<file path="config.mk">
export PLATFORM = ihp-sg13g2
export DESIGN_NAME = fp16_adder
export DESIGN_NICKNAME = d
export VERILOG_FILES = /design/src/rtl/fp16_pkg.sv /design/src/rtl/fp16_lzc.sv /design/src/rtl/fp16_adder.sv
export SDC_FILE = /design/constraint.sdc
export NUM_CORES = 1
export LEC_CHECK = 0
export ABC_AREA = 1
export BUFFER_PORTS_ARGS = -buffer_cell sg13g2_buf_4
export CAP_MARGIN = 15
export CORE_ASPECT_RATIO = 1.5
export CORE_UTILIZATION = 40
export DETAILED_ROUTE_END_ITERATION = 6
export HOLD_SLACK_MARGIN = 0.12
export MAX_ROUTING_LAYER = Metal4
export PLACE_DENSITY_LB_ADDON = 0.1
export SLEW_MARGIN = 20
export SYNTH_ARGS = -nofsm -noshare
export SYNTH_HDL_FRONTEND = slang
export SYNTH_SLANG_ARGS = --single-unit
</file>
<file path="constraint.sdc">
create_clock -name clk -period 6.9 [get_ports clk]
set_input_delay 1.035 -clock clk [delete_from_list [all_inputs] [get_ports clk]]
set_output_delay 1.035 -clock clk [all_outputs]
set_load 0.05 [all_outputs]
</file>
<file path="src/rtl/fp16_pkg.sv">
// Shared binary16 constants and the unpacked-operand type for the fp16 adder.
package fp16_pkg;
    localparam int EXP_WIDTH = 5;
    localparam int MAN_WIDTH = 10;
    localparam int BIAS      = 15;

    localparam logic [15:0] QNAN    = 16'h7E00;
    localparam logic [15:0] POS_INF = 16'h7C00;
    localparam logic [15:0] NEG_INF = 16'hFC00;

    // man carries the hidden bit in its MSB
    typedef struct packed {
        logic        sign;
        logic [4:0]  exp;
        logic [10:0] man;
    } fp16_unpacked_t;
endpackage

</file>
<file path="src/rtl/fp16_lzc.sv">
// 14-bit leading-zero counter; an all-zero input reports 14.
module fp16_lzc (
    input  logic [13:0] din,
    output logic [3:0]  cnt
);
    always_comb begin
        cnt = 4'd14;
        for (int i = 0; i < 14; i++) begin
            if (din[i]) cnt = 4'(13 - i);
        end
    end
endmodule

</file>
<file path="src/rtl/fp16_adder.sv">
// Single-stage IEEE-754 binary16 adder, round-to-nearest-even.
// Define FP16_ADD_DENORM_EN for subnormal support; otherwise flush-to-zero.
module fp16_adder
    import fp16_pkg::*;
#(
    parameter int DATA_WIDTH = 16,
    parameter int EXP_WIDTH  = 5,
    parameter int MAN_WIDTH  = 10
) (
    input  logic                  clk,
    input  logic                  rst_n,
    input  logic                  s_axis_a_tvalid,
    input  logic [DATA_WIDTH-1:0] s_axis_a_tdata,
    input  logic                  s_axis_b_tvalid,
    input  logic [DATA_WIDTH-1:0] s_axis_b_tdata,
    output logic                  m_axis_result_tvalid,
    output logic [DATA_WIDTH-1:0] m_axis_result_tdata
);
    function automatic fp16_unpacked_t unpack(input logic [15:0] x);
        fp16_unpacked_t u;
        u.sign = x[15];
        if (x[14:10] == 5'd0) begin
            u.exp = 5'd1;
`ifdef FP16_ADD_DENORM_EN
            u.man = {1'b0, x[9:0]};
`else
            u.man = 11'd0;
`endif
        end else begin
            u.exp = x[14:10];
            u.man = {1'b1, x[9:0]};
        end
        return u;
    endfunction

    logic                 fire;
    logic [EXP_WIDTH-1:0] a_exp, b_exp;
    logic [MAN_WIDTH-1:0] a_frac, b_frac;
    logic                 nan_a, nan_b, inf_a, inf_b;
    fp16_unpacked_t       ua, ub, ul, us;
    logic                 swap;
    logic [4:0]           d;
    logic [27:0]          align_tmp;
    logic [13:0]          large_al, small_al;
    logic [14:0]          sum;
    logic [3:0]           lz, sh;
    logic [13:0]          norm;
    logic [6:0]           exp_n, exp_r;
    logic                 round_up;
    logic [11:0]          man_r;
    logic [9:0]           frac;
    logic                 hidden, overflow, underflow;
    logic [15:0]          res;

    assign fire   = s_axis_a_tvalid & s_axis_b_tvalid;
    assign a_exp  = s_axis_a_tdata[DATA_WIDTH-2 -: EXP_WIDTH];
    assign b_exp  = s_axis_b_tdata[DATA_WIDTH-2 -: EXP_WIDTH];
    assign a_frac = s_axis_a_tdata[MAN_WIDTH-1:0];
    assign b_frac = s_axis_b_tdata[MAN_WIDTH-1:0];
    assign nan_a  = (&a_exp) & (|a_frac);
    assign nan_b  = (&b_exp) & (|b_frac);
    assign inf_a  = (&a_exp) & ~(|a_frac);
    assign inf_b  = (&b_exp) & ~(|b_frac);

    assign ua   = unpack(s_axis_a_tdata);
    assign ub   = unpack(s_axis_b_tdata);
    assign swap = {ub.exp, ub.man} > {ua.exp, ua.man};
    assign ul   = swap ? ub : ua;
    assign us   = swap ? ua : ub;
    assign d    = ul.exp - us.exp;

    // Smaller operand right-shifted with everything shifted out folded into sticky
    assign align_tmp = {us.man, 3'b000, 14'd0} >> d;
    assign small_al  = (d >= 5'd14) ? {13'd0, |us.man}
                                    : {align_tmp[27:15], align_tmp[14] | (|align_tmp[13:0])};
    assign large_al  = {ul.man, 3'b000};
    assign sum = (ul.sign ^ us.sign) ? ({1'b0, large_al} - {1'b0, small_al})
                                     : ({1'b0, large_al} + {1'b0, small_al});

    fp16_lzc u_lzc (
        .din (sum[13:0]),
        .cnt (lz)
    );

`ifdef FP16_ADD_DENORM_EN
    logic [4:0] lim;
    assign lim = ul.exp - 5'd1;
    assign sh  = ({1'b0, lz} > lim) ? lim[3:0] : lz;
`else
    assign sh  = lz;
`endif

    always_comb begin
        if (sum[14]) begin
            norm  = {sum[14:2], sum[1] | sum[0]};
            exp_n = {2'b00, ul.exp} + 7'd1;
        end else begin
            norm  = sum[13:0] << sh;
            exp_n = {2'b00, ul.exp} - {3'b000, sh};
        end
    end

    assign round_up  = norm[2] & (norm[1] | norm[0] | norm[3]);
    assign man_r     = {1'b0, norm[13:3]} + {11'd0, round_up};
    assign exp_r     = exp_n + {6'd0, man_r[11]};
    assign frac      = man_r[11] ? man_r[10:1] : man_r[9:0];
    assign hidden    = man_r[11] | man_r[10];
    // exp_r is a 7-bit two's-complement value; bit 6 marks a negative exponent
    assign overflow  = ~exp_r[6] & (exp_r >= 7'd31);
    assign underflow = exp_r[6] | (exp_r == 7'd0);

    always_comb begin
        res = {ul.sign, hidden ? exp_r[4:0] : 5'd0, frac};
        if (nan_a | nan_b | (inf_a & inf_b & (s_axis_a_tdata[15] ^ s_axis_b_tdata[15])))
            res = QNAN;
        else if (inf_a)
            res = s_axis_a_tdata;
        else if (inf_b)
            res = s_axis_b_tdata;
        else if (sum == 15'd0)
            res = {ua.sign & ub.sign, 15'd0};
        else if (overflow)
            res = ul.sign ? NEG_INF : POS_INF;
`ifndef FP16_ADD_DENORM_EN
        else if (underflow)
            res = {ul.sign, 15'd0};
`endif
    end

    always_ff @(posedge clk or negedge rst_n) begin
        if (!rst_n) begin
            m_axis_result_tvalid <= 1'b0;
            m_axis_result_tdata  <= '0;
        end else begin
            m_axis_result_tvalid <= fire;
            if (fire) m_axis_result_tdata <= res;
        end
    end

`ifdef FP16_ADD_DENORM_EN
    logic unused_ok;
    assign unused_ok = underflow;
`endif
endmodule

</file>
<file path="ihp-sg13g2_excerpts/config.mk">
# Excerpt of ihp-sg13g2/config.mk
# The design's config.mk overrides what is set with ?=.
export DONT_USE_CELLS += \
sg13g2_lgcp_1 \
sg13g2_sighold \
sg13g2_slgcp_1 \
sg13g2_dfrbp_2
export CORE_MARGIN ?= 17.5
export PLACE_DENSITY ?= 0.65
export MIN_ROUTING_LAYER    ?= Metal2
export MAX_ROUTING_LAYER    ?= Metal5
</file>
<file path="ihp-sg13g2_excerpts/tech.lef">
# Excerpt of ihp-sg13g2/lef/sg13g2_tech.lef
LAYER Metal2
  TYPE ROUTING ;
  DIRECTION VERTICAL ;
  PITCH 0.48 ;
  WIDTH 0.20 ;
END Metal2
LAYER Metal3
  TYPE ROUTING ;
  DIRECTION HORIZONTAL ;
  PITCH 0.42 ;
  WIDTH 0.20 ;
END Metal3
LAYER Metal4
  TYPE ROUTING ;
  DIRECTION VERTICAL ;
  PITCH 0.48 ;
  WIDTH 0.20 ;
END Metal4
LAYER Metal5
  TYPE ROUTING ;
  DIRECTION HORIZONTAL ;
  PITCH 0.42 ;
  WIDTH 0.20 ;
END Metal5
# Excerpt of ihp-sg13g2/lef/sg13g2_stdcell.lef
SITE CoreSite
  CLASS CORE ;
  SIZE 0.48 BY 3.78 ;
END CoreSite
</file>
<file path="ihp-sg13g2_excerpts/setRC.tcl">
# Excerpt of ihp-sg13g2/setRC.tcl
# Resistance in kohm and capacitance in pF, per um of wire. Final timing uses extracted values instead.
set_layer_rc -layer Metal2 -resistance 2.53519E-03 -capacitance 1.69121E-04
set_layer_rc -layer Metal3 -resistance 1.54329E-03 -capacitance 1.82832E-04
set_layer_rc -layer Metal4 -resistance 6.31424E-04 -capacitance 1.66454E-04
set_layer_rc -layer Metal5 -resistance 6.84051E-04 -capacitance 8.57431E-05
set_wire_rc -signal -resistance 2.07259E-03 -capacitance 1.73072E-04
set_wire_rc -clock -resistance 2.48603E-03 -capacitance 1.44812E-04
</file>
<file path="ihp-sg13g2_excerpts/cells.lib">
/* Excerpt of the cell library that the flow read, with its values unchanged. It holds, for a
   selection of cell families, the type with the most total area after synthesis of the first run.
   Some cells of the worst setup path after layout of the first run are included. Some of that
   path's arcs have their delay table, with only the index points near the path's slews and loads.
   Where several tables fit an arc's edges, the slowest sets its delay; tables that set no delay on
   this path are left out. Further tables are examples, with their first few index points only.
   Other cells, attributes and tables are omitted. */
/* ihp-sg13g2/lib/sg13g2_stdcell_typ_1p20V_25C.lib */
library (sg13g2_stdcell_typ_1p20V_25C) {
  delay_model : table_lookup;
  capacitive_load_unit (1,pf);
  leakage_power_unit : "1pW";
  time_unit : "1ns";
  voltage_unit : "1V";
  input_threshold_pct_fall : 50;
  input_threshold_pct_rise : 50;
  nom_temperature : 25;
  nom_voltage : 1.2;
  output_threshold_pct_fall : 50;
  output_threshold_pct_rise : 50;
  slew_lower_threshold_pct_fall : 20;
  slew_lower_threshold_pct_rise : 20;
  slew_upper_threshold_pct_fall : 80;
  slew_upper_threshold_pct_rise : 80;
  operating_conditions (sg13g2_stdcell_typ_1p20V_25C) {
    process : 1;
    temperature : 25;
    voltage : 1.2;
  }
  power_lut_template (POWER_7x7ds1) {
    variable_1 : input_transition_time;
    variable_2 : total_output_net_capacitance;
  }
  lu_table_template (TIMING_DELAY_7x7ds1) {
    variable_1 : input_net_transition;
    variable_2 : total_output_net_capacitance;
  }
  cell (sg13g2_a21oi_1) {
    area : 9.072;
    pin (Y) {
      direction : "output";
      function : "!((A1*A2)+B1)";
      timing () {
        related_pin : "A1";
        timing_sense : negative_unate;
        timing_type : combinational;
        cell_rise (TIMING_DELAY_7x7ds1) {
          index_1 ("0.0186, 0.0966, 0.174");
          index_2 ("0.001, 0.0234");
          values ( \
            "0.0469102, 0.178703", \
            "0.0726478, 0.211162", \
            "0.0867366, 0.238452" \
          );
        }
      }
    }
    pin (A1) {
      direction : "input";
      capacitance : 0.00301392;
      rise_capacitance : 0.00298592;
      fall_capacitance : 0.00304192;
    }
    pin (A2) {
      direction : "input";
      capacitance : 0.00304949;
      rise_capacitance : 0.00309582;
      fall_capacitance : 0.00300316;
    }
    pin (B1) {
      direction : "input";
      capacitance : 0.00287829;
      rise_capacitance : 0.0029488;
      fall_capacitance : 0.00280779;
    }
  }
  cell (sg13g2_buf_4) {
    area : 14.5152;
    pin (X) {
      direction : "output";
      function : "A";
      timing () {
        related_pin : "A";
        timing_sense : positive_unate;
        timing_type : combinational;
        cell_fall (TIMING_DELAY_7x7ds1) {
          index_1 ("0.0186, 0.0966, 0.174");
          index_2 ("0.001, 0.0936");
          values ( \
            "0.0624446, 0.126646", \
            "0.0998451, 0.165055", \
            "0.124525, 0.191821" \
          );
        }
      }
    }
    pin (A) {
      direction : "input";
      capacitance : 0.00370215;
      rise_capacitance : 0.0038592;
      fall_capacitance : 0.00354511;
    }
  }
  cell (sg13g2_dfrbpq_1) {
    area : 48.9888;
    cell_leakage_power : 510.516;
    pin (Q) {
      direction : "output";
      function : "IQ";
    }
    pin (CLK) {
      direction : "input";
      capacitance : 0.00276968;
      rise_capacitance : 0.00296935;
      fall_capacitance : 0.00253673;
    }
    pin (D) {
      direction : "input";
      capacitance : 0.00141962;
      rise_capacitance : 0.00140953;
      fall_capacitance : 0.00142972;
    }
    pin (RESET_B) {
      direction : "input";
      capacitance : 0.00508666;
      rise_capacitance : 0.00509659;
      fall_capacitance : 0.00507838;
    }
    ff (IQ,IQN) {
      clear : "RESET_B'";
      clocked_on : "CLK";
      next_state : "D";
    }
  }
  cell (sg13g2_nand2_1) {
    area : 7.2576;
    cell_leakage_power : 81.2456;
    pin (Y) {
      direction : "output";
      function : "!(A*B)";
      internal_power () {
        related_pin : "B";
        rise_power (POWER_7x7ds1) {
          index_1 ("0.0186, 0.0966, 0.174");
          index_2 ("0.001, 0.0234");
          values ( \
            "0.00191815, 0.00206323", \
            "0.00176814, 0.00192937", \
            "0.00188254, 0.00186873" \
          );
        }
      }
    }
    pin (A) {
      direction : "input";
      capacitance : 0.00288593;
      rise_capacitance : 0.00292764;
      fall_capacitance : 0.00284422;
    }
    pin (B) {
      direction : "input";
      capacitance : 0.00297812;
      rise_capacitance : 0.00309603;
      fall_capacitance : 0.0028602;
    }
  }
  cell (sg13g2_nand2_2) {
    area : 10.8864;
    pin (Y) {
      direction : "output";
      function : "!(A*B)";
      timing () {
        related_pin : "A";
        timing_sense : negative_unate;
        timing_type : combinational;
        cell_fall (TIMING_DELAY_7x7ds1) {
          index_1 ("0.0186, 0.0966, 0.174");
          index_2 ("0.001, 0.0468");
          values ( \
            "0.027759, 0.128487", \
            "0.0486642, 0.169885", \
            "0.0604594, 0.205843" \
          );
        }
      }
    }
    pin (A) {
      direction : "input";
      capacitance : 0.00559162;
      rise_capacitance : 0.00568422;
      fall_capacitance : 0.00549903;
    }
    pin (B) {
      direction : "input";
      capacitance : 0.00571313;
      rise_capacitance : 0.00595231;
      fall_capacitance : 0.00547395;
    }
  }
  cell (sg13g2_nor2_1) {
    area : 7.2576;
    cell_leakage_power : 82.9235;
    pin (Y) {
      direction : "output";
      function : "!(A+B)";
    }
    pin (A) {
      direction : "input";
      capacitance : 0.00304068;
      rise_capacitance : 0.00301218;
      fall_capacitance : 0.00306918;
    }
    pin (B) {
      direction : "input";
      capacitance : 0.00291906;
      rise_capacitance : 0.00299277;
      fall_capacitance : 0.00284534;
    }
  }
  cell (sg13g2_o21ai_1) {
    area : 9.072;
    pin (Y) {
      direction : "output";
      function : "!((A1+A2)*B1)";
      timing () {
        related_pin : "B1";
        timing_sense : negative_unate;
        timing_type : combinational;
        when : "(!A1 * A2)";
        cell_rise (TIMING_DELAY_7x7ds1) {
          index_1 ("0.0186, 0.0966");
          index_2 ("0.001, 0.0234");
          values ( \
            "0.0262113, 0.103863", \
            "0.049992, 0.147256" \
          );
        }
      }
    }
    pin (A1) {
      direction : "input";
      capacitance : 0.00337155;
      rise_capacitance : 0.00346418;
      fall_capacitance : 0.00327892;
    }
    pin (A2) {
      direction : "input";
      capacitance : 0.0033406;
      rise_capacitance : 0.00352754;
      fall_capacitance : 0.00315366;
    }
    pin (B1) {
      direction : "input";
      capacitance : 0.00320963;
      rise_capacitance : 0.00329962;
      fall_capacitance : 0.00311964;
    }
  }
}
</file>
* Use of the excerpt's cells after synthesis of the first run
Cells by type:
- nand2_1 | count 252, area 1828.9 um2
- nor2_1 | count 115, area 834.6 um2
- dfrbpq_1 | count 17, area 832.8 um2
- o21ai_1 | count 63, area 571.5 um2
- nand2_2 | count 42, area 457.2 um2
- a21oi_1 | count 46, area 417.3 um2
- buf_4 | count 19, area 275.8 um2
- types not in the excerpt (30) | count 369, area 3469.0 um2
- all cells | count 923, area 8687.2 um2

* Slew, load and delay along the final worst setup path of the first run
With extracted wires. A load is pins plus wire; the timer also models wire resistance, so a delay can differ from the table's value at that load.
Launch: path kind in2reg, input arrival 1.0350 ns
Arc by arc:
- buf_4 | pins A -> X, edges fall -> fall, input wire delay 0.0000 ns, slew at the input 0.0001 ns, fanout 5, load capacitance 0.0268 pF, arc delay 0.0713 ns
- nor2_2 | pins B -> Y, edges fall -> rise, input wire delay 0.0001 ns, slew at the input 0.0334 ns, fanout 2, load capacitance 0.0102 pF, arc delay 0.0640 ns
- nand3_1 | pins B -> Y, edges rise -> fall, input wire delay 0.0001 ns, slew at the input 0.0598 ns, fanout 5, load capacitance 0.0247 pF, arc delay 0.2145 ns
- buf_1 | pins A -> X, edges fall -> fall, input wire delay 0.0002 ns, slew at the input 0.2197 ns, fanout 2, load capacitance 0.0076 pF, arc delay 0.1310 ns
- nand2_1 | pins A -> Y, edges fall -> rise, input wire delay 0.0000 ns, slew at the input 0.0387 ns, fanout 3, load capacitance 0.0176 pF, arc delay 0.0796 ns
- nand2_1 | pins B -> Y, edges rise -> fall, input wire delay 0.0001 ns, slew at the input 0.0822 ns, fanout 1, load capacitance 0.0038 pF, arc delay 0.0679 ns
- o21ai_1 | pins B1 -> Y, edges fall -> rise, input wire delay 0.0000 ns, slew at the input 0.0562 ns, fanout 2, load capacitance 0.0110 pF, arc delay 0.0764 ns
- nand3_1 | pins B -> Y, edges rise -> fall, input wire delay 0.0001 ns, slew at the input 0.1416 ns, fanout 1, load capacitance 0.0060 pF, arc delay 0.1235 ns
- a21oi_1 | pins A1 -> Y, edges fall -> rise, input wire delay 0.0001 ns, slew at the input 0.0842 ns, fanout 1, load capacitance 0.0043 pF, arc delay 0.0890 ns
- nor2_1 | pins B -> Y, edges rise -> fall, input wire delay 0.0000 ns, slew at the input 0.0778 ns, fanout 1, load capacitance 0.0082 pF, arc delay 0.0607 ns
- nand2_2 | pins B -> Y, edges fall -> rise, input wire delay 0.0001 ns, slew at the input 0.0422 ns, fanout 5, load capacitance 0.0208 pF, arc delay 0.0627 ns
- nand2_2 | pins B -> Y, edges rise -> fall, input wire delay 0.0001 ns, slew at the input 0.0570 ns, fanout 6, load capacitance 0.0234 pF, arc delay 0.0969 ns
- (+37 left out)
- nor3_2 | pins B -> Y, edges fall -> rise, input wire delay 0.0002 ns, slew at the input 0.1660 ns, fanout 3, load capacitance 0.0124 pF, arc delay 0.1568 ns
- nand3_1 | pins C -> Y, edges rise -> fall, input wire delay 0.0001 ns, slew at the input 0.1221 ns, fanout 2, load capacitance 0.0146 pF, arc delay 0.1759 ns
- nor2_2 | pins A -> Y, edges fall -> rise, input wire delay 0.0002 ns, slew at the input 0.1438 ns, fanout 3, load capacitance 0.0206 pF, arc delay 0.1409 ns
- nand2_2 | pins A -> Y, edges rise -> fall, input wire delay 0.0002 ns, slew at the input 0.1107 ns, fanout 2, load capacitance 0.0073 pF, arc delay 0.0682 ns
- nand3_1 | pins A -> Y, edges fall -> rise, input wire delay 0.0000 ns, slew at the input 0.0488 ns, fanout 1, load capacitance 0.0047 pF, arc delay 0.0464 ns
- nor2_1 | pins A -> Y, edges rise -> fall, input wire delay 0.0000 ns, slew at the input 0.0454 ns, fanout 1, load capacitance 0.0041 pF, arc delay 0.0423 ns
- nand3_1 | pins A -> Y, edges fall -> rise, input wire delay 0.0000 ns, slew at the input 0.0282 ns, fanout 2, load capacitance 0.0069 pF, arc delay 0.0459 ns
- nand3_1 | pins C -> Y, edges rise -> fall, input wire delay 0.0000 ns, slew at the input 0.0521 ns, fanout 1, load capacitance 0.0085 pF, arc delay 0.1141 ns
- nor2b_2 | pins A -> Y, edges fall -> rise, input wire delay 0.0001 ns, slew at the input 0.1022 ns, fanout 1, load capacitance 0.0093 pF, arc delay 0.0796 ns
- buf_8 | pins A -> X, edges rise -> rise, input wire delay 0.0000 ns, slew at the input 0.0678 ns, fanout 7, load capacitance 0.0492 pF, arc delay 0.0985 ns
- nand2_2 | pins A -> Y, edges rise -> fall, input wire delay 0.0004 ns, slew at the input 0.0382 ns, fanout 1, load capacitance 0.0036 pF, arc delay 0.0390 ns
- nand2_1 | pins A -> Y, edges fall -> rise, input wire delay 0.0000 ns, slew at the input 0.0309 ns, fanout 1, load capacitance 0.0021 pF, arc delay 0.0294 ns
End of the path: arrival time 6.4822 ns, required time 6.9231 ns, path slack 0.4409 ns

==> summary.txt, run 1 <==
Synth
  – Cell type contributing the most total cell area after synthesis: nand2_1
  – Number of warnings reported in the yosys synthesis log: 1
  – Post-synth cell types: 37
  – Post-Synthesis Cell Area: 8690 sq um
  – Synth Instances: roughly 900
  – Count leader, synth: nand2_1
  – Share of the yosys chip area belonging to registers: 9.59%
  – Synthesized area per cell: 9.41 sq um
  – Cell types occupying the most area after synthesis: nand2_1 (21%), nand3_1 (10%), nor2_1 (9.6%), dfrbpq_1 (9.6%), o21ai_1 (6.6%)
  – Net Count, Synth: 959
  – Share of Yosys cell area claimed by the top area cell type: 21.1%
  – Commonest cells in the synthesized netlist: nand2_1 (252), nor2_1 (115), nand3_1 (99)
  – Top flip-flop cell by instance count after synthesis: dfrbpq_1
  – Register bit count reported by yosys: 17

Status
  – Status: finished clean

STA
  – Max Clk Rate: 155 MHz
  – Number of max-fanout violations in the final report: 0
  – Slack of the critical path: roughly 0.44 ns
  – Number of endpoints failing setup at the final stage: 0
  – Share of the clock period used by the worst path after layout: a little over nine tenths
  – Min Clock Period, post-route: 6.46 ns
  – Endpoints failing hold: 0
  – Worst Tran Pin Value: 0.443 ns
  – Relative slew slack: between 80% and 90%
  – Final max-slew violation count: 0
  – Post-route clock skew: 0 ns

Clock tree
  – Count of hold buffers inserted by post-cts repair: 0
  – Htree depth: 2
  – Total CTS buffers: 5
  – Cell at the root of the clock tree: buf_8
  – Clock tree from TritonCTS: built
  – Clock transition at the registers of the reported paths: 0.02 ns
  – Clock net sink count: 17
  – Clk Latency, worst-skew pair: 0.14 ns
  – Clock Path Buffers: 2

Pwr
  – Clk pwr share: around 6.6%
  – Highest ir drop seen on vdd: 5180 uV
  – Switching share of power: between 50 and 60%
  – Int Pwr: around 0.00061 W
  – Power density over the cells: 120 nW/um^2
  – Logic gate share of total power: 77.2%
  – Sequential cell fraction of total power: 16.2%
  – Leak Pwr: 710 nW
  – Switching power: about 0.00063 W

Detailed routing
  – DRC violation count after routing: 0
  – DR iter-0 viols: 324
  – Total Wirelength: between 20000 and 25000 microns
  – Routed wire length per instance: 19.9 microns
  – Number of vias after detailed routing: 6204
  – Number of detailed-routing iterations run before antenna repair: 5
  – Routed via count divided by cell count: ~5.8
  – Routed Antenna Nets: 0

Worst setup path
  – Kind of start point of the critical path: primary input
  – R2R Setup Slk: about 6.5 ns
  – CP Class: in2reg
  – Largest incremental delay on the critical path: 0.21 ns
  – CP max FO: 7
  – Most used cell along the critical path: nand2_2
  – Required @ worst endpoint: 6.92 ns
  – Crit path max-delay cell type: nand3_1
  – Endpoint kind of the worst setup timing path: flip-flop
  – Number of buffer and inverter stages on the critical path: 7
  – Critical Path AT: 6.48 ns
  – Top cell family by delay on the critical path: simple AND/OR/NAND/NOR gates

Placement
  – Placed Cells: 1009
  – Detailed Place HPWL: 18400 microns
  – Place WS: 0.0397 ns
  – RePlAce Congestion: approximately 0.7
  – Quantity of I/O buffers inserted on ports: 52

Min path
  – Worst min-delay path class: reg2reg

Global route
  – Wire length of the first global-routing pass: 33100 microns
  – Maximum number of pins on one net before global-route repair: 9
  – Global route total overflow: 0
  – Number of global-route vias before repair: 5491
  – Global routing usage summed across all routing layers: 11.6%
  – Initial antenna violation count: 0

Cells and area
  – Antenna diode count: 0
  – Share of post-route cells with drive strength above 1: 18.5%
  – Number of nets at the end of the flow: 1113
  – Non-filler instance count after layout: 1078
  – Fillers: 1486
  – Layout-stage area growth over the synthesis result: 18.4%

Floorplan
  – Floorplan die height: 215 microns
  – TAP cells: 0
  – # IOs: 53
  – Cell Rows: 47
  – Die Width: 155 microns
  – Core area: 21300 sq um
  – Starting Density: 40.7%
  – Die Footprint: 33500 sq um

Run
  – Count of maximum capacitance violations: 0
sequential cells by signal (all words and copies together) (netlist names):
| register | count |
|---|---|
| m_axis_result_tvalid | 1 |
| m_axis_result_tdata | 16 |
cell families after synthesis:
| group | synth area share [%] |
|---|---|
| compound gates | 14.5 |
| xor+xnor | 4.18 |
| buf+inv | 13.3 |
| flops | 9.59 |
| simple gates | 58.4 |
path summary, 6_finish.rpt:
kind,start,endpoint,depth (start not counted)
min,m_axis_result_tdata[4],m_axis_result_tdata[4],2
max in group asynchronous,rst_n,m_axis_result_tdata[5],3
min reg2reg,m_axis_result_tdata[4],m_axis_result_tdata[4],2
max,s_axis_a_tdata[11],m_axis_result_tdata[7],61
max reg2reg,m_axis_result_tdata[0],m_axis_result_tdata[0],2
min in group asynchronous,rst_n,m_axis_result_tdata[14],1
worst reg2reg max path, stage by stage (launching register included):
cell,delay (ns)
dfrbpq_1,0.18
inv_1,0.04
o21ai_1,0.08
final cells by class:
type                            instances  area, sq um  area share [%]
Multi-Input combinational cell        763         6880            66.9
Inverter                              102          581            5.64
Clock inverter                          3         16.3           0.159
Timing Repair Buffer                  188         1860            18.1
Sequential cell                        17          833            8.09
Clock buffer                            5          118            1.15
layer usage:
metal	wire length (microns)	global-route usage [%]	share of wire, %	up-vias
Metal3	6980	9.70	33	175
Metal2	13200	25.5	61	2766
Metal1	-	-	-	3263
Metal5	0	-	0	-
Metal4	1320	0.355	6.1	0
power groups by stage:
stage	Combinational, W	Clock [W]	Sequential [W]
global placement	0.000884	0	0.000202
detailed placement	0.000881	0	0.000202
global route	0.00105	0.0000877	0.000204
CTS	0.000883	0.0000826	0.000201
floorplan	0.000610	0	0.000265
finish	0.000955	0.0000818	0.000200
per-stage QoR:
stage | hold WS, ns | instance area [sq um] | utilization [%] | power, W | setup TNS, ns
finish | 0.290 | 10300 | 48.3 | 0.00124 | 0
global placement | 0.284 | 9430 | 44.2 | 0.00109 | 0
CTS | 0.295 | 9570 | 44.9 | 0.00117 | 0
detailed placement | 0.286 | 9430 | 44.2 | 0.00108 | 0
global route | 0.314 | 10300 | 48.3 | 0.00135 | -0.656
floorplan | 0.415 | 8690 | - | 0.000875 | 0
what timing repair did:
action                     4_1_cts  5_1_grt
setup endpoints to repair        0       15
hold endpoints to repair         0        0
setup buffers                    0       61
resized for setup                0       68
cells in the final DEF (no fill, tap or decap), types with 17 or more instances in the layout:
cell / n
buf_4: 57
dfrbpq_1: 17
nor2_2: 18
buf_1: 111
inv_1: 99
nand2_2: 66
a21oi_1: 44
nor2_1: 102
o21ai_1: 63
buf_2: 17
nand3_1: 99
nand2_1: 228
nor2b_1: 20
nand2b_1: 18
Power figures use the tool's default switching activity.
==> inputs of run 2 (changes only) <==
--- a/config.mk
+++ b/config.mk
@@ -8,6 +8,8 @@
 export ABC_AREA = 1
 export BUFFER_PORTS_ARGS = -buffer_cell sg13g2_buf_4
 export CAP_MARGIN = 15
+export CELL_PAD_IN_SITES_DETAIL_PLACEMENT = 1
+export CELL_PAD_IN_SITES_GLOBAL_PLACEMENT = 1
 export CORE_ASPECT_RATIO = 1.5
 export CORE_UTILIZATION = 40
 export DETAILED_ROUTE_END_ITERATION = 6
==> run 2 against run 1 <==
  * Flip-flop and latch count is the same
  * Power rose by 4.3%
  * Critical endpoint is now m_axis_result_tdata[2]
  * Hold slack improved by 0.0010 ns
  * Clock skew unchanged
  * Via count rose by 4.3%
  * Largest power group unchanged
  * First-iteration DRC count rose by 40%
  * Non-clock buffer count rose by 18
  * Sequential share of layout area down 0.23 points
==> summary.txt, run 2 (synthesis gave the netlist of run 1 again) <==
Clock tree
  – Clock tree from TritonCTS: built
  – Total CTS buffers: 5
  – Clock Path Buffers: 2
  – Htree depth: 2
  – Count of hold buffers inserted by post-cts repair: 0
  – Clock transition at the registers of the reported paths: 0.02 ns
  – Clk Latency, worst-skew pair: about 0.14 ns
  – Cell at the root of the clock tree: buf_8
  – Clock net sink count: 17

STA
  – Max Clk Rate: 151 MHz
  – Number of max-fanout violations in the final report: 0
  – Unrepaired setup endpoints after global routing: yes
  – Min Clock Period, post-route: 6.63 ns
  – Post-route clock skew: 0 ns
  – Final max-slew violation count: 0
  – Worst Tran Pin Value: 0.479 ns
  – Number of endpoints failing setup at the final stage: 0
  – Relative slew slack: 80.9%
  – Share of the clock period used by the worst path after layout: 96.1%
  – Endpoints failing hold: 0

Global route
  – Number of global-route vias before repair: 5877
  – Initial antenna violation count: 0
  – Global route total overflow: 0
  – Maximum number of pins on one net before global-route repair: 9
  – Wire length of the first global-routing pass: 37500 microns
  – Global routing usage summed across all routing layers: 13.2%

Worst setup path
  – Number of buffer and inverter stages on the critical path: 9
  – R2R Setup Slk: 6.47 ns
  – Critical Path AT: 6.65 ns
  – CP Class: in2reg
  – Depth of the worst register-to-register path: 2
  – Kind of start point of the critical path: primary input
  – CP max FO: 8
  – Endpoint kind of the worst setup timing path: flip-flop
  – Largest incremental delay on the critical path: 0.25 ns
  – Required @ worst endpoint: 6.92 ns
  – Most used cell along the critical path: nand2_2
  – Crit path max-delay cell type: nand4_1
  – Top cell family by delay on the critical path: simple AND/OR/NAND/NOR gates
  – WP depth: 65

Status
  – Status: finished clean

Cells and area
  – Number of nets at the end of the flow: 1131
  – Number of flip-flops in the largest register: 16
  – Commonest non-fill, non-tap cell in the layout: nand2_1
  – Sequential standard cell area: 833 sq um
  – Antenna diode count: 0
  – Most frequent cells in the layout: nand2_1 (212), buf_1 (123), nor2_1 (104)
  – Register ranked first by flip-flop count: m_axis_result_tdata
  – Finished Core Util: 49.7%
  – Multi-input gate area: 6950 sq um
  – Layout-stage area growth over the synthesis result: 21.9%
  – Fillers: 1826
  – Share of post-route cells with drive strength above 1: 20.3%
  – Registers with the most flip-flops: m_axis_result_tdata (16), m_axis_result_tvalid (1)

Detailed routing
  – Total Wirelength: 25200 microns
  – Number of vias after detailed routing: between 6000 and 7000
  – Number of detailed-routing iterations run before antenna repair: 5
  – DR iter-0 viols: 453
  – Routed via count divided by cell count: 5.90
  – Routed Antenna Nets: 0
  – Routed wire length per instance: 23.0 microns
  – DRC violation count after routing: 0

Pwr
  – Sequential cell fraction of total power: 15.6%
  – Power density over the cells: 122 nW/um^2
  – Clk pwr share: under 10%
  – Int Pwr: 0.000623 W
  – Logic gate share of total power: between 70% and 80%
  – Switching share of power: between 50 and 60%
  – Switching power: roughly 0.00067 W
  – Final total power: 0.00129 W
  – Leak Pwr: 593 nW
  – Highest ir drop seen on vdd: 7270 uV

Floorplan
  – Floorplan die height: 215 microns
  – # IOs: 53
  – Die Width: ~160 microns
  – Die Footprint: 33500 sq um
  – Core area: 21300 sq um
  – TAP cells: 0
  – Cell Rows: 47
  – Starting Density: between 40% and 50%

Placement
  – RePlAce Congestion: 0.665
  – Detailed Place HPWL: 21100 microns
  – Quantity of I/O buffers inserted on ports: 52

Run
  – Count of maximum capacitance violations: 0

Min path
  – Worst min-delay path class: reg2reg
  – Number of cells on the worst hold path: 2
run 2: cell count changes in the layout (fill, tap and decap cells not counted), moves of 2 or more:
cell	change
nor2b_2	+5
nor2_1	+2
nand2_2	+16
nor2b_1	-5
nand2_1	-16
buf_8	+6
buf_1	+12
nor2_2	-2
run 2: path summary, 6_finish.rpt:
path / from / endpoint
min: m_axis_result_tdata[5] / m_axis_result_tdata[5]
min reg2reg: m_axis_result_tdata[5] / m_axis_result_tdata[5]
min in group asynchronous: rst_n / m_axis_result_tdata[15]
max reg2reg: m_axis_result_tdata[11] / m_axis_result_tdata[11]
max: s_axis_a_tdata[11] / m_axis_result_tdata[2]
max in group asynchronous: rst_n / m_axis_result_tdata[1]
run 2: power by group through the flow:
stage / Sequential (W) / Combinational [W] / Clock, W
6_report: 0.000201 / 0.00101 / 0.0000815
5_1_grt: 0.000205 / 0.00111 / 0.0000861
4_1_cts: 0.000202 / 0.000913 / 0.0000824
3_5_place_dp: 0.000203 / 0.000911 / 0
3_3_place_gp: 0.000202 / 0.000889 / 0
2_1_floorplan: 0.000265 / 0.000610 / 0
run 2: cell type report:
type / count / area share [%]
Clock buffer: 5 / 1.11
Clock inverter: 3 / 0.154
Inverter: 102 / 5.47
Multi-Input combinational cell: 763 / 65.6
Sequential cell: 17 / 7.87
Timing Repair Buffer: 206 / 19.8
run 2: metrics by stage:
step	setup WS, ns	cells	TNS [ns]	instance area [sq um]	hold WS, ns
final	0.271	1096	0	10600	0.291
after global routing	-0.223	1096	-2.92	10600	0.307
after CTS	0.0166	1017	0	9570	0.294
after detailed placement	-0.113	1009	-1.26	9440	0.286
after global placement	0.0798	1009	0	9440	0.280
after floorplan	0.999	923	0	8690	0.415
run 2: repair_timing:
item / in CTS / in global routing
setup buffers: 0 / 81
setup endpoints to repair: 0 / 15
gates resized for setup: 0 / 99
run 2: worst reg2reg max path, stage delays in order, from the launching register on:
cell      delay [ns]
dfrbpq_1        0.19
nor2_1          0.04
a21oi_1         0.08
run 2: layer usage:
layer / GRT usage, % / routed length, microns / up-vias
Metal5: - / 0 / -
Metal4: 0.505 / 1530 / 0
Metal3: 10.1 / 7830 / 202
Metal2: 29.9 / 15800 / 2964
Metal1: - / - / 3302
==> inputs of run 3 (changes only) <==
--- a/config.mk
+++ b/config.mk
@@ -11,7 +11,7 @@
 export CELL_PAD_IN_SITES_DETAIL_PLACEMENT = 1
 export CELL_PAD_IN_SITES_GLOBAL_PLACEMENT = 1
 export CORE_ASPECT_RATIO = 1.5
-export CORE_UTILIZATION = 40
+export CORE_UTILIZATION = 45
 export DETAILED_ROUTE_END_ITERATION = 6
 export HOLD_SLACK_MARGIN = 0.12
 export MAX_ROUTING_LAYER = Metal4
==> run 3 against run 2 <==
  * The flow now finishes with violations (design-rule violations)
  * First-iteration DRC count grew 13%
  * Combinational power is essentially flat
  * Critical path depth shrank 2
  * Hold slack hardly changed
  * Flip-flop and latch count did not move
  * Sequential share of layout area is 0.19 points lower
  * Global-route usage is 1.2 points higher
  * Core utilization up 8.2 points
  * Maximum frequency is 3.6% lower
  * Setup slack got worse by 0.25 ns
  * Die area decreased by 9.0%
  * Largest cell class unchanged
  * Critical endpoint unchanged
==> summary.txt, run 3 (synthesis gave the netlist of run 1 again) <==
Min path
  – Worst min-delay path class: reg2reg

STA
  – Share of the clock period used by the worst path after layout: 99.7%
  – Relative slew slack: between 80% and 90%
  – Worst Tran Pin Value: approximately 0.43 ns
  – Endpoints failing hold: 0
  – Max Clk Rate: roughly 150 MHz
  – Post-route clock skew: 0 ns
  – Number of max-fanout violations in the final report: 0
  – Slack of the critical path: between 0.02 and 0.025 ns
  – Final max-slew violation count: 0
  – Min Clock Period, post-route: 6.88 ns
  – Number of endpoints failing setup at the final stage: 0

Clock tree
  – Clock net sink count: 17
  – Clock tree from TritonCTS: built
  – Cell at the root of the clock tree: buf_8
  – Htree depth: 2
  – Clock transition at the registers of the reported paths: ~0.020 ns
  – Clk Latency, worst-skew pair: 0.14 ns
  – Total CTS buffers: 5
  – Clock Path Buffers: 2
  – Count of hold buffers inserted by post-cts repair: 0

Floorplan
  – Starting Density: roughly 46%
  – Cell Rows: 44
  – # IOs: 53
  – TAP cells: 0
  – Die Width: 148 microns
  – Floorplan die height: 205 microns
  – Core area: 18800 sq um
  – Die Footprint: a little over 30000 sq um

Global route
  – Initial antenna violation count: 0
  – Wire length of the first global-routing pass: 37700 microns
  – Global routing usage summed across all routing layers: between 10% and 20%
  – Global route total overflow: 0
  – Number of global-route vias before repair: approximately 5800
  – Maximum number of pins on one net before global-route repair: 9

Pwr
  – Power density over the cells: 122 nW/um^2
  – Sequential cell fraction of total power: 15.2%
  – Switching share of power: between 50% and 60%
  – Logic gate share of total power: 78.6%
  – Highest ir drop seen on vdd: 2750 uV
  – Leak Pwr: 415 nW
  – Switching power: between 0.0006 and 0.0007 W
  – Clk pwr share: just over 6%
  – Int Pwr: 0.000635 W

Cells and area
  – Register ranked first by flip-flop count: m_axis_result_tdata
  – Most frequent cells in the layout: nand2_1 (201), buf_1 (117), nor2_1 (100)
  – Antenna diode count: 0
  – Commonest non-fill, non-tap cell in the layout: nand2_1
  – Share of post-route cells with drive strength above 1: 23.2%
  – Layout-stage area growth over the synthesis result: 24.9%
  – Number of flip-flops in the largest register: 16
  – Registers with the most flip-flops: m_axis_result_tdata (16), m_axis_result_tvalid (1)
  – Number of nets at the end of the flow: 1138
  – Non-filler instance count after layout: 1103

Worst setup path
  – Origin of the critical flop-to-flop path: m_axis_result_tdata[11]
  – CP max FO: 8
  – R2R Setup Slk: 6.47 ns
  – CP Class: in2reg
  – Worst setup path endpoint: m_axis_result_tdata[2]
  – Depth of the worst register-to-register path: 2
  – Kind of start point of the critical path: primary input
  – Required @ worst endpoint: 6.92 ns
  – Crit path max-delay cell type: nor2b_2
  – Largest incremental delay on the critical path: around 0.21 ns
  – Critical R2R Capture: m_axis_result_tdata[11]
  – Worst setup path startpoint: s_axis_a_tdata[14]
  – Endpoint kind of the worst setup timing path: flip-flop
  – Critical Path AT: 6.90 ns
  – Most used cell along the critical path: nand2_2

Placement
  – Placed Cells: roughly 1000
  – RePlAce Congestion: approximately 0.70
  – Quantity of I/O buffers inserted on ports: 52
  – Detailed Place HPWL: ~21000 microns
  – Place WS: -0.361 ns

Detailed routing
  – DRC violation count after routing: 1
  – Routed Antenna Nets: 0
  – DR iter-0 viols: slightly above 500
  – Number of detailed-routing iterations run before antenna repair: 7
  – Total Wirelength: 26900 microns
  – Number of vias after detailed routing: 6870
  – Routed via count divided by cell count: 6.23
  – Routed wire length per instance: 24.4 microns

Status
  – Violated checks: design-rule violations
  – Status: finished with violations

Run
  – Count of maximum capacitance violations: 0
run 3: changes by cell type in the layout (fill, tap and decap cells not counted), sizes merged:
cell,before,now
buf,211,218
run 3: area by class of cell:
cell class | instances | area [sq um]
Clock buffer | 5 | 118
Clock inverter | 3 | 16.3
Fill cell | 1594 | 7910
Inverter | 102 | 586
Multi-Input combinational cell | 763 | 7010
Sequential cell | 17 | 833
Timing Repair Buffer | 213 | 2290
run 3: worst min path at each step:
stage	slack [ns]	startpoint	cells after the start	endpoint
6_report	0.29	m_axis_result_tdata[8]	2	m_axis_result_tdata[8]
5_1_grt	0.31	m_axis_result_tdata[3]	2	m_axis_result_tdata[3]
4_1_cts	0.29	m_axis_result_tdata[3]	2	m_axis_result_tdata[3]
3_5_place_dp	0.29	m_axis_result_tdata[3]	2	m_axis_result_tdata[3]
3_3_place_gp	0.28	m_axis_result_tdata[6]	2	m_axis_result_tdata[6]
2_1_floorplan	0.42	m_axis_result_tdata[6]	2	m_axis_result_tdata[6]
run 3: layer usage:
layer | track usage (%) | up-vias | routed length [microns]
Metal5 | - | - | 0
Metal4 | 0.624 | 0 | 2830
Metal3 | 11.1 | 395 | 8210
Metal2 | 32.4 | 3158 | 15900
Metal1 | - | 3317 | -
run 3: worst max-delay path: cells and delay by family:
kind | cells | cell delay (ns)
compound gates | 11 | 1.33
buf+inv | 13 | 1.08
simple gates | 39 | 3.37
run 3: per-stage QoR:
step / total power (W) / util (%) / hold WS, ns / setup TNS [ns] / instance area, sq um
6_report: 0.00132 / 57.8 / 0.291 / 0 / 10900
5_1_grt: 0.00143 / 57.8 / 0.312 / -6.26 / 10900
4_1_cts: 0.00119 / 50.7 / 0.295 / 0 / 9510
3_5_place_dp: 0.00110 / 49.7 / 0.286 / -4.77 / 9320
3_3_place_gp: 0.00107 / 49.7 / 0.284 / -0.0242 / 9320
2_1_floorplan: 0.000875 / - / 0.415 / 0 / 8690
run 3: what timing repair did:
action / in CTS / in global routing
setup buffers: 4 / 98
pin swaps: 0 / 63
endpoints found under the hold margin: 0 / 0
gates resized for setup: 4 / 137
setup endpoints to repair: 15 / 15
run 3: power groups by stage:
| stage | Clock (W) | Combinational, W | Sequential, W |
|---|---|---|---|
| floorplan | 0 | 0.000610 | 0.000265 |
| global placement | 0 | 0.000869 | 0.000201 |
| detailed placement | 0 | 0.000900 | 0.000202 |
| CTS | 0.0000832 | 0.000906 | 0.000202 |
| finish | 0.0000823 | 0.00104 | 0.000201 |
| global route | 0.0000876 | 0.00114 | 0.000206 |
